$ cat src/rtl/gpio_pkg.sv
// Shared register map and interrupt-type encoding for the GPIO block.
package gpio_pkg;

  localparam logic [7:0] OFF_OUT      = 8'h00;
  localparam logic [7:0] OFF_OE       = 8'h04;
  localparam logic [7:0] OFF_IN       = 8'h08;
  localparam logic [7:0] OFF_OUT_SET  = 8'h0C;
  localparam logic [7:0] OFF_OUT_CLR  = 8'h10;
  localparam logic [7:0] OFF_IRQ_EN   = 8'h14;
  localparam logic [7:0] OFF_IRQ_TYPE = 8'h18;
  localparam logic [7:0] OFF_IRQ_POL  = 8'h1C;
  localparam logic [7:0] OFF_IRQ_STAT = 8'h20;

  // Per-pin interrupt trigger type as stored in IRQ_TYPE.
  typedef enum logic {
    LEVEL = 1'b0,
    EDGE  = 1'b1
  } reg_type_e;

endpackage

$ cat src/rtl/apb_if.sv
// APB3 bus bundle, 32-bit address and data.
interface apb_if;
  logic        psel;
  logic        penable;
  logic [31:0] paddr;
  logic        pwrite;
  logic [31:0] pwdata;
  logic [31:0] prdata;
  logic        pready;
  logic        pslverr;

  modport slave  (input  psel, penable, paddr, pwrite, pwdata,
                  output prdata, pready, pslverr);
  modport master (output psel, penable, paddr, pwrite, pwdata,
                  input  prdata, pready, pslverr);
endinterface

$ cat src/rtl/gpio_sync.sv
// Multi-flop synchroniser for asynchronous pin inputs.
module gpio_sync #(
  parameter int WIDTH  = 32,
  parameter int STAGES = 2
) (
  input  logic             clk,
  input  logic             arstn,
  input  logic [WIDTH-1:0] din,
  output logic [WIDTH-1:0] dout
);

  logic [STAGES-1:0][WIDTH-1:0] ff;

  // Shift the pin values through the flop chain.
  always_ff @(posedge clk or negedge arstn) begin
    if (!arstn) begin
      ff <= '0;
    end else begin
      ff[0] <= din;
      for (int i = 1; i < STAGES; i++) ff[i] <= ff[i-1];
    end
  end

  assign dout = ff[STAGES-1];

endmodule

$ cat src/rtl/gpio_irq.sv
// GPIO block with APB3 register access and per-pin edge/level interrupts.
module gpio_irq
  import gpio_pkg::*;
#(
  parameter int GPIO_WIDTH  = 32,
  parameter int SYNC_STAGES = 2
) (
  input  logic                  clk,
  input  logic                  arstn,
  apb_if.slave                  apb_in,
  input  logic [GPIO_WIDTH-1:0] gpio_in,
  output logic [GPIO_WIDTH-1:0] gpio_out,
  output logic [GPIO_WIDTH-1:0] gpio_en,
  output logic                  irq
);

  logic [GPIO_WIDTH-1:0] out_q, oe_q, en_q, type_q, pol_q, stat_q;
  logic [GPIO_WIDTH-1:0] sync, sync_prev;
  logic [GPIO_WIDTH-1:0] wdata, rsel, clr, set_cond, edge_hit, lvl_hit;
  logic [31:0]           rd32;
  logic [7:0]            addr;
  logic                  access, addr_ok, wr;
  logic                  unused_bits;

  gpio_sync #(.WIDTH(GPIO_WIDTH), .STAGES(SYNC_STAGES)) u_sync (
    .clk   (clk),
    .arstn (arstn),
    .din   (gpio_in),
    .dout  (sync)
  );

  assign addr        = apb_in.paddr[7:0];
  assign wdata       = apb_in.pwdata[GPIO_WIDTH-1:0];
  assign access      = apb_in.psel & apb_in.penable;
  assign wr          = access & apb_in.pwrite & addr_ok;
  assign unused_bits = ^{apb_in.paddr[31:8], apb_in.pwdata};

  // Address decode and read mux; write-only and unmapped offsets read 0.
  always_comb begin
    addr_ok = 1'b1;
    rsel    = '0;
    case (addr)
      OFF_OUT:      rsel = out_q;
      OFF_OE:       rsel = oe_q;
      OFF_IN:       rsel = sync;
      OFF_OUT_SET,
      OFF_OUT_CLR:  rsel = '0;
      OFF_IRQ_EN:   rsel = en_q;
      OFF_IRQ_TYPE: rsel = type_q;
      OFF_IRQ_POL:  rsel = pol_q;
      OFF_IRQ_STAT: rsel = stat_q;
      default:      addr_ok = 1'b0;
    endcase
    rd32                 = '0;
    rd32[GPIO_WIDTH-1:0] = rsel;
  end

  // Zero-wait-state response; reset forces a quiet bus.
  assign apb_in.pready  = access;
  assign apb_in.prdata  = (arstn && access) ? rd32 : '0;
  assign apb_in.pslverr = arstn & access & ~addr_ok;

  // Output and configuration registers.
  always_ff @(posedge clk or negedge arstn) begin
    if (!arstn) begin
      out_q  <= '0;
      oe_q   <= '0;
      en_q   <= '0;
      type_q <= '0;
      pol_q  <= '0;
    end else if (wr) begin
      case (addr)
        OFF_OUT:      out_q  <= wdata;
        OFF_OUT_SET:  out_q  <= out_q | wdata;
        OFF_OUT_CLR:  out_q  <= out_q & ~wdata;
        OFF_OE:       oe_q   <= wdata;
        OFF_IRQ_EN:   en_q   <= wdata;
        OFF_IRQ_TYPE: type_q <= wdata;
        OFF_IRQ_POL:  pol_q  <= wdata;
        default: ;
      endcase
    end
  end

  assign edge_hit = (pol_q & sync & ~sync_prev) | (~pol_q & ~sync & sync_prev);
  assign lvl_hit  = ~(sync ^ pol_q);
  assign clr      = (wr && addr == OFF_IRQ_STAT) ? wdata : '0;

  for (genvar i = 0; i < GPIO_WIDTH; i++) begin : g_cond
    assign set_cond[i] = en_q[i] &
      ((reg_type_e'(type_q[i]) == EDGE) ? edge_hit[i] : lvl_hit[i]);
  end

  // Delayed sync copy for edges; status bits are W1C with set priority.
  always_ff @(posedge clk or negedge arstn) begin
    if (!arstn) begin
      sync_prev <= '0;
      stat_q    <= '0;
    end else begin
      sync_prev <= sync;
      stat_q    <= (stat_q & ~clr) | set_cond;
    end
  end

  assign gpio_out = out_q;
  assign gpio_en  = oe_q;
  assign irq      = |(stat_q & en_q);

endmodule

$ cat src/flat_wrapper.sv
// flat-port wrapper written by rule: the top's interface ports become plain ports
module gpio_irq_flat import gpio_pkg::*;
#(
  parameter int GPIO_WIDTH  = 32,
  parameter int SYNC_STAGES = 2
)
  (clk, arstn, gpio_in, gpio_out, gpio_en, irq, apb_in_psel, apb_in_penable, apb_in_paddr, apb_in_pwrite, apb_in_pwdata, apb_in_prdata, apb_in_pready, apb_in_pslverr);
  apb_if apb_in_i ();
  input  logic clk;
  input  logic arstn;
  input  logic [GPIO_WIDTH-1:0] gpio_in;
  output logic [GPIO_WIDTH-1:0] gpio_out;
  output logic [GPIO_WIDTH-1:0] gpio_en;
  output logic irq;
  input wire logic [$bits(apb_in_i.psel)-1:0] apb_in_psel;
  input wire logic [$bits(apb_in_i.penable)-1:0] apb_in_penable;
  input wire logic [$bits(apb_in_i.paddr)-1:0] apb_in_paddr;
  input wire logic [$bits(apb_in_i.pwrite)-1:0] apb_in_pwrite;
  input wire logic [$bits(apb_in_i.pwdata)-1:0] apb_in_pwdata;
  output wire logic [$bits(apb_in_i.prdata)-1:0] apb_in_prdata;
  output wire logic [$bits(apb_in_i.pready)-1:0] apb_in_pready;
  output wire logic [$bits(apb_in_i.pslverr)-1:0] apb_in_pslverr;
  assign apb_in_i.psel = apb_in_psel;
  assign apb_in_i.penable = apb_in_penable;
  assign apb_in_i.paddr = apb_in_paddr;
  assign apb_in_i.pwrite = apb_in_pwrite;
  assign apb_in_i.pwdata = apb_in_pwdata;
  assign apb_in_prdata = apb_in_i.prdata;
  assign apb_in_pready = apb_in_i.pready;
  assign apb_in_pslverr = apb_in_i.pslverr;
  gpio_irq #(.GPIO_WIDTH(GPIO_WIDTH), .SYNC_STAGES(SYNC_STAGES)) u_core (.clk(clk), .arstn(arstn), .apb_in(apb_in_i), .gpio_in(gpio_in), .gpio_out(gpio_out), .gpio_en(gpio_en), .irq(irq));
endmodule
$ cat config.mk
export PLATFORM = ihp-sg13g2
export DESIGN_NAME = gpio_irq_flat
export DESIGN_NICKNAME = d
export VERILOG_FILES = /design/src/rtl/gpio_pkg.sv /design/src/rtl/apb_if.sv /design/src/rtl/gpio_sync.sv /design/src/rtl/gpio_irq.sv /design/src/flat_wrapper.sv
export SDC_FILE = /design/constraint.sdc
export NUM_CORES = 1
export LEC_CHECK = 0
export ABC_CLOCK_PERIOD_IN_PS = 1400
export BUFFER_PORTS_ARGS = -buffer_cell sg13g2_buf_2
export CORE_MARGIN = 20
export CORE_UTILIZATION = 53
export CTS_BUF_LIST = sg13g2_buf_8
export CTS_CLUSTER_DIAMETER = 150
export CTS_CLUSTER_SIZE = 6
export DETAILED_ROUTE_END_ITERATION = 12
export HOLD_SLACK_MARGIN = 0.12
export PLACE_DENSITY_LB_ADDON = 0.12
export SKIP_CTS_REPAIR_TIMING = 1
export SYNTH_ARGS = -nofsm -noshare
export SYNTH_HDL_FRONTEND = slang
export SYNTH_HIERARCHICAL = 1
export SYNTH_SLANG_ARGS = --single-unit
$ cat constraint.sdc
create_clock -name clk -period 1.4 [get_ports clk]
set_clock_uncertainty 0.15 [all_clocks]
set_input_delay 0.07 -clock clk [delete_from_list [all_inputs] [get_ports clk]]
set_output_delay 0.07 -clock clk [all_outputs]
set_load 0.02 [all_outputs]
$ cat ihp-sg13g2_excerpts/config.mk
# Some lines of ihp-sg13g2/config.mk
# The design's config.mk overrides what is set with ?=.
export DONT_USE_CELLS += \
sg13g2_lgcp_1 \
sg13g2_sighold \
sg13g2_slgcp_1 \
sg13g2_dfrbp_2
export CORE_MARGIN ?= 17.5
export PLACE_DENSITY ?= 0.65
export MIN_ROUTING_LAYER    ?= Metal2
export MAX_ROUTING_LAYER    ?= Metal5
$ cat ihp-sg13g2_excerpts/tech.lef
# Some lines of ihp-sg13g2/lef/sg13g2_tech.lef
LAYER Metal2
  TYPE ROUTING ;
  DIRECTION VERTICAL ;
  PITCH 0.48 ;
  WIDTH 0.20 ;
END Metal2
LAYER Metal3
  TYPE ROUTING ;
  DIRECTION HORIZONTAL ;
  PITCH 0.42 ;
  WIDTH 0.20 ;
END Metal3
LAYER Metal4
  TYPE ROUTING ;
  DIRECTION VERTICAL ;
  PITCH 0.48 ;
  WIDTH 0.20 ;
END Metal4
LAYER Metal5
  TYPE ROUTING ;
  DIRECTION HORIZONTAL ;
  PITCH 0.42 ;
  WIDTH 0.20 ;
END Metal5
# Some lines of ihp-sg13g2/lef/sg13g2_stdcell.lef
SITE CoreSite
  CLASS CORE ;
  SIZE 0.48 BY 3.78 ;
END CoreSite
$ cat ihp-sg13g2_excerpts/setRC.tcl
# Some lines of ihp-sg13g2/setRC.tcl
# Resistance in kohm and capacitance in pF, per um of wire. Final timing uses extracted values instead.
set_layer_rc -layer Metal2 -resistance 2.53519E-03 -capacitance 1.69121E-04
set_layer_rc -layer Metal3 -resistance 1.54329E-03 -capacitance 1.82832E-04
set_layer_rc -layer Metal4 -resistance 6.31424E-04 -capacitance 1.66454E-04
set_layer_rc -layer Metal5 -resistance 6.84051E-04 -capacitance 8.57431E-05
set_wire_rc -signal -resistance 2.07259E-03 -capacitance 1.73072E-04
set_wire_rc -clock -resistance 2.48603E-03 -capacitance 1.44812E-04
$ cat ihp-sg13g2_excerpts/cells.lib
/* Parts of the Liberty data used for synthesis and timing (excerpt, values as in the source).
   Cells: for some kinds of gate, the type with the most total area after synthesis of run 1. Some
   cells of the worst setup path after layout of run 1 are included. Some of that path's arcs have
   their delay table, in full. The other tables are samples, cut to their first index points.
   Everything else is left out. */
/* ihp-sg13g2/lib/sg13g2_stdcell_typ_1p20V_25C.lib */
library (sg13g2_stdcell_typ_1p20V_25C) {
  delay_model : table_lookup;
  capacitive_load_unit (1,pf);
  leakage_power_unit : "1pW";
  time_unit : "1ns";
  voltage_unit : "1V";
  nom_temperature : 25;
  nom_voltage : 1.2;
  operating_conditions (sg13g2_stdcell_typ_1p20V_25C) {
    process : 1;
    temperature : 25;
    voltage : 1.2;
  }
  lu_table_template (TIMING_DELAY_7x7ds1) {
    variable_1 : input_net_transition;
    variable_2 : total_output_net_capacitance;
  }
  power_lut_template (passive_POWER_7x1ds1) {
    variable_1 : input_transition_time;
  }
  cell (sg13g2_a22oi_1) {
    area : 10.8486;
    cell_leakage_power : 138.865;
    pin (Y) {
      direction : "output";
      function : "!((A1*A2)+(B1*B2))";
      max_capacitance : 0.3;
    }
    pin (A1) {
      direction : "input";
      capacitance : 0.00310361;
    }
    pin (A2) {
      direction : "input";
      capacitance : 0.00309569;
    }
    pin (B1) {
      direction : "input";
      capacitance : 0.00303787;
    }
    pin (B2) {
      direction : "input";
      capacitance : 0.00301539;
    }
  }
  cell (sg13g2_dfrbpq_1) {
    area : 48.9888;
    cell_leakage_power : 510.516;
    pin (Q) {
      direction : "output";
      function : "IQ";
      max_capacitance : 0.3;
    }
    pin (CLK) {
      direction : "input";
      capacitance : 0.00276968;
      internal_power () {
        rise_power (passive_POWER_7x1ds1) {
          index_1 ("0.0186, 0.0966");
          values ( \
            "0.0110468, 0.0106605" \
          );
        }
      }
    }
    pin (D) {
      direction : "input";
      capacitance : 0.00141962;
    }
    pin (RESET_B) {
      direction : "input";
      capacitance : 0.00508666;
    }
    ff (IQ,IQN) {
      clear : "RESET_B'";
      clocked_on : "CLK";
      next_state : "D";
    }
  }
  cell (sg13g2_mux2_1) {
    area : 18.144;
    cell_leakage_power : 246.339;
    pin (X) {
      direction : "output";
      function : "(!S*A0)+(S*A1)";
      max_capacitance : 0.3;
    }
    pin (A0) {
      direction : "input";
      capacitance : 0.00278055;
    }
    pin (A1) {
      direction : "input";
      capacitance : 0.00288461;
    }
    pin (S) {
      direction : "input";
      capacitance : 0.00505031;
    }
  }
  cell (sg13g2_nand4_1) {
    area : 10.8864;
    pin (Y) {
      direction : "output";
      function : "!(A*B*C*D)";
      max_capacitance : 0.3;
      timing () {
        related_pin : "D";
        timing_sense : negative_unate;
        timing_type : combinational;
        cell_fall (TIMING_DELAY_7x7ds1) {
          index_1 ("0.0186, 0.0966, 0.174, 0.3294, 0.6408, 1.263, 2.5074");
          index_2 ("0.001, 0.0234, 0.039, 0.0648, 0.108, 0.18, 0.3");
          values ( \
            "0.0829563, 0.26089, 0.383439, 0.585524, 0.924268, 1.4886, 2.429", \
            "0.108794, 0.289985, 0.412895, 0.615797, 0.954387, 1.51909, 2.45905", \
            "0.1265, 0.313436, 0.436884, 0.639755, 0.978807, 1.54337, 2.48389", \
            "0.15249, 0.354015, 0.480567, 0.684932, 1.02435, 1.58912, 2.53059", \
            "0.187634, 0.422377, 0.557601, 0.77073, 1.11463, 1.68012, 2.62139", \
            "0.228723, 0.531543, 0.685669, 0.918641, 1.28188, 1.86062, 2.80524", \
            "0.284925, 0.693449, 0.885356, 1.15815, 1.56272, 2.18255, 3.1595" \
          );
        }
      }
    }
    pin (A) {
      direction : "input";
      capacitance : 0.00287103;
    }
    pin (B) {
      direction : "input";
      capacitance : 0.00301034;
    }
    pin (C) {
      direction : "input";
      capacitance : 0.00302907;
    }
    pin (D) {
      direction : "input";
      capacitance : 0.00299934;
    }
  }
  cell (sg13g2_or4_1) {
    area : 14.5152;
    pin (X) {
      direction : "output";
      function : "(A+B+C+D)";
      max_capacitance : 0.3;
      timing () {
        related_pin : "A";
        timing_sense : positive_unate;
        timing_type : combinational;
        cell_fall (TIMING_DELAY_7x7ds1) {
          index_1 ("0.0186, 0.0966, 0.174, 0.3294, 0.6408, 1.263, 2.5074");
          index_2 ("0.001, 0.0234, 0.039, 0.0648, 0.108, 0.18, 0.3");
          values ( \
            "0.186325, 0.273292, 0.314355, 0.376627, 0.47518, 0.635858, 0.90263", \
            "0.21251, 0.299456, 0.341238, 0.403, 0.501472, 0.662333, 0.928837", \
            "0.231399, 0.318971, 0.360401, 0.422785, 0.520952, 0.681753, 0.948369", \
            "0.259576, 0.349301, 0.391453, 0.454151, 0.552887, 0.713769, 0.980452", \
            "0.297874, 0.392412, 0.436033, 0.500334, 0.599201, 0.760749, 1.0277", \
            "0.342544, 0.448359, 0.494647, 0.560988, 0.661532, 0.823234, 1.09098", \
            "0.390952, 0.517973, 0.570618, 0.642783, 0.748923, 0.912335, 1.18113" \
          );
        }
      }
    }
    pin (A) {
      direction : "input";
      capacitance : 0.00258785;
    }
    pin (B) {
      direction : "input";
      capacitance : 0.00249715;
    }
    pin (C) {
      direction : "input";
      capacitance : 0.00246439;
    }
    pin (D) {
      direction : "input";
      capacitance : 0.00238229;
    }
  }
}
# Use of the excerpt's cells after synthesis of run 1
[synth_cells_by_type] cell="dfrbpq_1" count=288 total_area_um2=14108.8
[synth_cells_by_type] cell="mux2_1" count=173 total_area_um2=3138.9
[synth_cells_by_type] cell="a22oi_1" count=132 total_area_um2=1432.0
[synth_cells_by_type] cell="nand4_1" count=6 total_area_um2=65.3
[synth_cells_by_type] cell="or4_1" count=2 total_area_um2=29.0
[synth_cells_by_type] cell="other types (23)" count=594 total_area_um2=5557.5
[synth_cells_by_type] cell="total" count=1195 total_area_um2=24331.6

# Worst setup path after layout of run 1, arc by arc
# Extracted parasitics: loads include the wires, and delays are computed at the effective capacitance, not at the whole load.
[layout_path_start] path_kind="reg2out" launch_clock_arrival_ns=0.2872
[layout_arcs] cell="dfrbpq_1" pins="CLK->Q" edge_in_out="rise->fall" input_wire_delay_ns=0.0000 input_slew_ns=0.0274 output_load_pF=0.0193 arc_delay_ns=0.2031 t_out_ns=0.4904
[layout_arcs] cell="a22oi_1" pins="B2->Y" edge_in_out="fall->rise" input_wire_delay_ns=0.0001 input_slew_ns=0.0668 output_load_pF=0.0262 arc_delay_ns=0.2186 t_out_ns=0.7091
[layout_arcs] cell="nand4_1" pins="D->Y" edge_in_out="rise->fall" input_wire_delay_ns=0.0012 input_slew_ns=0.2473 output_load_pF=0.0036 arc_delay_ns=0.1617 t_out_ns=0.8719
[layout_arcs] cell="or4_1" pins="A->X" edge_in_out="fall->fall" input_wire_delay_ns=0.0000 input_slew_ns=0.0906 output_load_pF=0.0149 arc_delay_ns=0.2644 t_out_ns=1.1363
[layout_arcs] cell="buf_2" pins="A->X" edge_in_out="fall->fall" input_wire_delay_ns=0.0004 input_slew_ns=0.0815 output_load_pF=0.0233 arc_delay_ns=0.1206 t_out_ns=1.2572
[layout_capture] t_arrival_ns=1.2576 t_required_ns=1.1800 setup_slack_ns=-0.0776

==> impl_metrics.yaml, run 1 <==
clock_tree:
  cts_sinks: 288
  cts_tree: "built"
  path_clk_slew_ns: 0.03
  numCtsBuffers: 57
  clk_latency_ns: 0.30
  clock_path_buffers: 3
  clockRootBuffer: "buf_8"
  cts.htree.levels: 3
worst_setup_path:
  critPathKind: "reg2out"
  end_kind: "output pin"
  critPathArrivalTime_ns: 1.26
  path_max_fanout: 4
  start_kind: "flip-flop"
  cp.required_ns: 1.18
yosys:
  synthCells: 1195
  syn_area_sq_um: 24340
  synth.ff_latch_count: 288
  synth_top_area_cell: "dfrbpq_1"
  synthesis.nets: 1296
  synth_area_leaders: "dfrbpq_1 (58%), mux2_1 (13%), a22oi_1 (5.9%), nand2_1 (4.7%), xnor2_1 (3.5%)"
  synth_area_per_cell_sq_um: 20.37
  ys_seq_area_share_pct: 57.99
  ys.flop_type: "dfrbpq_1"
  synth.top_cell.area_share_pct: 57.99
  yosysWarningCount: 5
  synthDistinctLibCells: 28
cells_and_area:
  final_cells: 1635
  layout_commonest_cell: "dfrbpq_1"
  antenna_cells: 0
  postLayoutCoreUtil_pct: 69.76
  final_cell_mix: "dfrbpq_1 (285), buf_2 (207), mux2_1 (173)"
  drive_above_1_share_pct: 22.26
  area_delta_synth_final_pct: 27.59
  fin_nets: 1738
  fillers: 1945
routing:
  dr_total_vias: 10430
  ant_nets: 0
  drt_iter0_drc: 516
  wl_per_cell_um: 33.53
  drt_pre_antenna_iters: 5
  drc: 0
  routed_via_density: 6.380
  wirelength_um: 54830
floorplanning:
  dieArea_sq_um: 64660
  placementRows: 55
  nWellTaps: 0
  io_pins: 200
  die_h_um: 254.3
  start_util_pct: 54.68
  fp.coreArea_sq_um: 44510
  die_w_um: 254.3
global_route:
  busiest_layer: "Metal2"
  metal4_usage_pct: 0.06690
  globalRoutemetal2Util_pct: 26.37
  grt_usage_pct: 10.50
  grt_pass1_wl_um: 78300
  grt_start_max_net_pins: 9
  grt_pass1_vias: 10280
  use_metal3_pct: 16.62
  grt_antenna_before_repair: 0
  overflow: 0
timing:
  final_max_slew_viol_count: 0
  whs_ns: 0.04252
  rsz0062_at_grt: "yes"
  slew_headroom_pct: 89.92
  finalSetupViolCount: 1
  fin_crit_sh_pct: 105.5
  drv_fanout: 0
  fin_ws_ns: -0.07758
  period_minus_slack_ns: 1.478
  max_freq_mhz: 676.8
  hold_viol_final: 0
  worst_pin_slew_ns: 0.2528
placed_design:
  gp_congestion: 0.5374
  placed_cells: 1426
  place_hpwl_um: 40180
  place.port_buffers: 175
  preCtsSetupSlack_ns: -0.1351
run:
  drv_cap: 0
min_path:
  hold_path_class: "reg2reg"
power:
  ir_drop_mv: 18.99
  p_leak_uw: 1.107
  total_power_uw: 17780
  power_density_nw_per_um2: 572.5
status:
  status: "finished with violations"
  violations: "negative setup slack"
## synth_stat cells, drive strengths merged (3+ instances only)
cell    count
a21o       49
a21oi      33
a22oi     132
and2        3
buf       132
dfrbpq    288
inv        23
mux2      173
nand2     160
nand3      26
nand4       6
nor2        3
nor2b      37
nor3       11
nor4        4
o21ai      25
or2        26
xnor2      58
## state kept, by name (all words and copies together) (netlist names)
register / count
u_core/u_sync/ff: 32
u_core/gpio_out: 32
u_core/sync_prev: 32
u_core/type_q: 32
u_core/stat_q: 32
u_core/u_sync/dout: 32
u_core/pol_q: 32
u_core/en_q: 32
u_core/gpio_en: 32
## through the flow
step | area, sq um | setup TNS (ns)
CTS | 28450 | -1.716
finish | 31050 | -0.07758
global placement | 27100 | -6.261
detailed placement | 27100 | -6.557
global route | 31050 | -0.4646
floorplan | 24340 | 0
## metal layers
layer   vias to the layer above  routed length, um
Metal1                     5262                  -
Metal4                        0               1381
Metal3                      204              23550
Metal5                        -                  0
Metal2                     4966              29900
## critical path, stage by stage, from the launching register on
cell and delay [ns]:
dfrbpq_1 0.20, a22oi_1 0.22, nand4_1 0.16, or4_1 0.26, buf_2 0.12
## layout make-up
class,instances,area (sq um),share of cell area (%)
multi-input combinational,752,8981,28.93
inverter,23,125.2,0.4032
timing repair buffer,515,6485,20.88
clock buffer,57,1344,4.330
sequential,288,14110,45.46
## logic make-up after synthesis
kind of cell / Yosys count / share of synthesized area (%)
XOR/XNOR: 58 / 3.460
buffers and inverters: 155 / 5.376
AO/OA/AOI/OAI: 239 / 10.61
AND/OR/NAND/NOR: 282 / 9.672
multiplexers: 173 / 12.90
flip-flops: 288 / 57.99
## report_power, final
group          internal, uW  total [uW]  switching [uW]
Sequential            11400       11600             180
Combinational           563        1000             441
Clock                  2990        5150            2160
Total                 15000       17800            2780
## path summary, 6_finish.rpt
check,endpoint,cells past startpoint,slack (ns),start
hold / removal,u_core/u_sync/dout[11],0,0.04,u_core/u_sync/ff[11]
setup / recovery,irq,4,-0.08,u_core/en_q[5]
setup reg to reg,u_core/sync_prev[25],1,0.51,u_core/u_sync/dout[25]
hold reg to reg,u_core/u_sync/dout[11],0,0.04,u_core/u_sync/ff[11]
max in group asynchronous,u_core/gpio_out[1],5,0.12,arstn
min in group asynchronous,u_core/gpio_out[27],3,0.14,arstn
No activity file was read; power rests on OpenSTA's default activity.
==> run 2: changes to the inputs <==
--- a/config.mk
+++ b/config.mk
@@ -8,7 +8,7 @@
 export ABC_CLOCK_PERIOD_IN_PS = 1400
 export BUFFER_PORTS_ARGS = -buffer_cell sg13g2_buf_2
 export CORE_MARGIN = 20
-export CORE_UTILIZATION = 53
+export CORE_UTILIZATION = 25
 export CTS_BUF_LIST = sg13g2_buf_8
 export CTS_CLUSTER_DIAMETER = 150
 export CTS_CLUSTER_SIZE = 6
==> constraint.sdc (replaced) <==
create_clock -name clk -period 1.4 [get_ports clk]
set_clock_uncertainty 0.15 [all_clocks]
set_input_delay 0.07 -clock clk [delete_from_list [all_inputs] [get_ports clk]]
set_output_delay 0.07 -clock clk [all_outputs]
set_load 0.005 [all_outputs]
==> impl_metrics.yaml, run 2 (same netlist as run 1, synthesis figures left out) <==
status:
  status: "finished with violations"
  violations: "negative setup slack"
worst_setup_path:
  start_kind: "input pin"
  critPathKind: "in2out"
  worst_r2r_path_depth: 5
  path_max_fanout: 4
  cp.required_ns: 1.18
  r2r-start: "u_core/u_sync/dout[0]"
  end_kind: "output pin"
  r2r_slack_ns: 0.48
  critPathArrivalTime_ns: 1.28
  r2r_end: "u_core/stat_q[0]"
timing:
  drv_fanout: 0
  timing.setup.tns_ns: -0.7438
  rsz0062_at_grt: "yes"
  hold_viol_final: 0
  final_max_slew_viol_count: 0
  fin_ws_ns: -0.09914
  period_minus_slack_ns: 1.499
  fin_crit_sh_pct: 107.1
  finalSetupViolCount: 18
  whs_ns: 0.04939
  max_freq_mhz: 667.0
  slew_headroom_pct: 89.59
  worst_pin_slew_ns: 0.2610
cells_and_area:
  area_delta_synth_final_pct: 31.69
  final_cell_mix: "dfrbpq_1 (267), buf_2 (209), mux2_1 (172)"
  postLayoutCoreUtil_pct: 33.60
  antenna_cells: 0
  layout_commonest_cell: "dfrbpq_1"
  final_area_sq_um: 32050
  drive_above_1_share_pct: 24.54
  fin_nets: 1778
clock_tree:
  cts_tree: "built"
  clk_latency_ns: 0.31
  clock_path_buffers: 3
  cts.htree.levels: 3
  path_clk_slew_ns: 0.03
  clockRootBuffer: "buf_8"
  numCtsBuffers: 57
  cts_sinks: 288
routing:
  ant_nets: 0
  wl_per_cell_um: 39.01
  drt_iter0_drc: 328
  wirelength_um: 65340
  drc: 0
  drt_pre_antenna_iters: 4
  routed_via_density: 6.126
  dr_total_vias: 10260
placed_design:
  place_hpwl_um: 50020
  place.port_buffers: 175
  gp_congestion: 0.5061
  place_area_sq_um: 27550
min_path:
  hold_path_class: "reg2reg"
  holdPathStages: 0
  hp-start: "u_core/u_sync/ff[23]"
  whs_endpoint: "u_core/u_sync/dout[23]"
floorplanning:
  fp.coreArea_sq_um: 95380
  dieArea_sq_um: 123900
  nWellTaps: 0
  die_w_um: 352.0
  placementRows: 81
  start_util_pct: 25.52
  die_h_um: 352.0
  io_pins: 200
global_route:
  grt_pass1_wl_um: 90960
  grt_antenna_before_repair: 0
  grt_usage_pct: 6.716
  grt_pass1_vias: 10690
  overflow: 0
  grt_start_max_net_pins: 9
power:
  p_leak_uw: 4.206
  power_density_nw_per_um2: 560.7
  ir_drop_mv: 14.05
run:
  drv_cap: 0
==> run 2: changes by cell type in the layout (fill, tap and decap cells not counted), sizes merged <==
cell	previous run	this run
dlygate4sd3	139	141
buf	433	471
==> run 2: metal layers <==
metal | wire, um | part of all wire [%] | vias up | GRT usage [%]
Metal5 | 7 | 0.011 | - | 0
Metal4 | 672 | 1.0 | 2 | 0
Metal3 | 32990 | 50 | 88 | 12.48
Metal2 | 31660 | 48 | 4815 | 14.52
Metal1 | - | - | 5356 | -
==> run 2: report_power, final <==
part / internal [uW] / total, uW / switching (uW)
Combinational: 609 / 1050 / 438
Clock: 2990 / 5290 / 2300
Sequential: 11400 / 11600 / 180
==> run 2: cell type report <==
| cell class | count | area [sq um] |
|---|---|---|
| Clock buffer | 57 | 1344 |
| Fill cell | 6073 | 63330 |
| Multi-Input combinational cell | 752 | 8965 |
| Sequential cell | 288 | 14150 |
| Timing Repair Buffer | 555 | 7466 |
| Inverter | 23 | 125.2 |
==> run 2: how the worst max path moves through the flow <==
stage	endpoint	start	cells past startpoint
2_1_floorplan	u_core/stat_q[10]	apb_in_paddr[4]	7
3_3_place_gp	apb_in_prdata[24]	apb_in_paddr[0]	10
3_5_place_dp	apb_in_prdata[24]	apb_in_paddr[0]	10
4_1_cts	apb_in_prdata[24]	apb_in_paddr[0]	10
5_1_grt	irq	u_core/stat_q[6]	4
6_report	apb_in_prdata[23]	apb_in_paddr[1]	10
==> run 2: per-stage QoR <==
stage	worst slack, ns	instances	power [uW]
2_1_floorplan	0.09967	1195	12010
3_5_place_dp	-0.1983	1449	12500
4_1_cts	-0.2054	1506	17800
6_report	-0.09914	1675	17970
3_3_place_gp	-0.2061	1449	12500
5_1_grt	-0.2344	1675	18500
==> run 2: critical path: stages <==
cell and delay, ns:
buf_16 0.06, or2_2 0.18, buf_8 0.10, nor3_2 0.16, buf_8 0.14, buf_16 0.08, buf_16 0.06, a22oi_1 0.07
o21ai_1 0.21, buf_2 0.14
==> run 3: changes to the inputs <==
--- a/config.mk
+++ b/config.mk
@@ -5,6 +5,7 @@
 export SDC_FILE = /design/constraint.sdc
 export NUM_CORES = 1
 export LEC_CHECK = 0
+export ABC_AREA = 1
 export ABC_CLOCK_PERIOD_IN_PS = 1400
 export BUFFER_PORTS_ARGS = -buffer_cell sg13g2_buf_2
 export CORE_MARGIN = 20
==> impl_metrics.yaml, run 3 <==
cells_and_area:
  antenna_cells: 0
  final_area_sq_um: 33760
  layout_commonest_cell: "nand2_1"
  area_delta_synth_final_pct: 35.44
  fin_nets: 2267
  final_cell_mix: "nand2_1 (363), dfrbpq_1 (287), o21ai_1 (265)"
  drive_above_1_share_pct: 25.97
yosys:
  ys_seq_area_share_pct: 56.61
  ys.flop_type: "dfrbpq_1"
  synthDistinctLibCells: 23
  syn_area_sq_um: 24920
  synthCells: 1606
  synth_area_per_cell_sq_um: 15.52
  synthesis.nets: 1707
  synth_most_common_cell: "nand2_1"
  synthTopCellsByCount: "nand2_1 (417), dfrbpq_1 (288), o21ai_1 (265), inv_1 (134), a21oi_1 (92)"
  yosysWarningCount: 5
  synth.ff_latch_count: 288
  synth_area_leaders: "dfrbpq_1 (57%), nand2_1 (12%), o21ai_1 (9.6%), a21oi_1 (3.3%), inv_1 (2.9%)"
  synth_top_area_cell: "dfrbpq_1"
  synth.top_cell.area_share_pct: 56.61
clock_tree:
  cts.htree.levels: 3
  numCtsBuffers: 57
  clock_path_buffers: 3
  cts_sinks: 288
  path_clk_slew_ns: 0.03
  cts_tree: "built"
  clk_latency_ns: 0.31
  clockRootBuffer: "buf_8"
worst_setup_path:
  critical_path_buf_inv_count: 8
  cp.required_ns: 1.18
  critPathArrivalTime_ns: 1.30
  slowest_stage: "buf_8"
  critPathKind: "in2out"
  start_kind: "input pin"
  path_max_fanout: 8
  end_kind: "output pin"
  crit_chain: "buf_8 -> nor2_2 -> buf_1 -> buf_1 -> nand3_1 -> buf_4 -> nor2_2 -> buf_8 -> buf_8 -> buf_16 -> nand2_1 -> nand2_1 -> nor2_1 -> a21oi_2 -> buf_2"
  crit_path_max_incr_delay_ns: 0.13
  cpMostUsedCell: "buf_8"
  cp_top_family: "buffers and inverters"
global_route:
  grt_start_max_net_pins: 9
  grt_pass1_wl_um: 100300
  grt_usage_pct: 7.185
  grt_antenna_before_repair: 0
  grt_pass1_vias: 12450
  overflow: 0
power:
  ir_drop_mv: 13.93
  p_leak_uw: 4.216
  power_density_nw_per_um2: 520.1
timing:
  rsz0062_at_grt: "yes"
  max_freq_mhz: 659.4
  hold_viol_final: 0
  period_minus_slack_ns: 1.517
  worst_pin_slew_ns: 0.3222
  finalSetupViolCount: 30
  final_max_slew_viol_count: 0
  slew_headroom_pct: 87.15
  fin_ws_ns: -0.1165
  drv_fanout: 0
  fin_crit_sh_pct: 108.3
floorplanning:
  nWellTaps: 0
  fp.coreArea_sq_um: 97750
  dieArea_sq_um: 126600
  start_util_pct: 25.50
  io_pins: 200
  die_w_um: 355.8
  die_h_um: 355.8
  placementRows: 82
routing:
  drt_iter0_drc: 501
  ant_nets: 0
  dr_total_vias: 12370
  drc: 0
  wirelength_um: 72140
  drt_pre_antenna_iters: 5
  wl_per_cell_um: 33.34
  routed_via_density: 5.716
placed_design:
  place_hpwl_um: 55970
  place.port_buffers: 175
  place_area_sq_um: 28480
  preCtsSetupSlack_ns: -0.2154
  gp_congestion: 0.5355
min_path:
  hold_path_class: "reg2reg"
status:
  status: "finished with violations"
  violations: "negative setup slack"
run:
  drv_cap: 0
==> run 3: changes by cell type after synthesis, moves of 59 or more <==
cell,delta
a21oi_1,+59
mux2_1,-173
nor2_1,+85
o21ai_1,+240
nand2_1,+259
a22oi_1,-132
buf_1,-65
inv_1,+111
==> run 3: metal layers <==
| metal | wire (um) | GRT usage (%) | up-vias |
|---|---|---|---|
| Metal5 | 0 | 0 | - |
| Metal1 | - | - | 6520 |
| Metal4 | 708 | 0.1030 | 0 |
| Metal3 | 38850 | 14.38 | 100 |
| Metal2 | 32580 | 14.15 | 5750 |
==> run 3: path summary, 6_finish.rpt <==
path / from / end / slack [ns] / cells past startpoint
setup / recovery: apb_in_paddr[1] / apb_in_prdata[19] / -0.12 / 15
setup reg to reg: u_core/u_sync/dout[21] / u_core/sync_prev[21] / 0.52 / 1
hold reg to reg: u_core/u_sync/ff[16] / u_core/u_sync/dout[16] / 0.03 / 0
max in group asynchronous: arstn / u_core/gpio_en[2] / 0.13 / 6
min in group asynchronous: arstn / u_core/type_q[10] / 0.48 / 4
hold / removal: u_core/u_sync/ff[16] / u_core/u_sync/dout[16] / 0.03 / 0
==> run 3: logic make-up after synthesis <==
kind of cell / count (synthesis) / synth area share, %
flops: 288 / 56.61
compound gates: 365 / 13.45
simple gates: 712 / 22.52
buf+inv: 241 / 7.418
==> run 3: layout make-up <==
type / instances / area (sq um)
fill: 6439 / 63990
sequential: 288 / 14110
multi-input combinational: 1077 / 9500
inverter: 140 / 787.5
clock buffer: 57 / 1344
timing repair buffer: 602 / 8016
==> run 3: power by group <==
part           internal, uW  switching, uW
Sequential            11200            119
Combinational           490            437
Clock                  2990           2310
==> run 3: metrics by stage <==
stage               setup TNS [ns]  power (uW)  instances  hold slack [ns]  util, %
floorplan                        0       11620       1606         -0.04777        -
global placement            -20.06       12070       1925          0.01138    29.13
detailed placement          -21.25       12070       1925          0.01128    29.13
CTS                         -4.436       17360       1982          -0.3499    30.51
global route                -5.657       18070       2164          0.04034    34.54
finish                      -2.022       17560       2164          0.03487    34.54
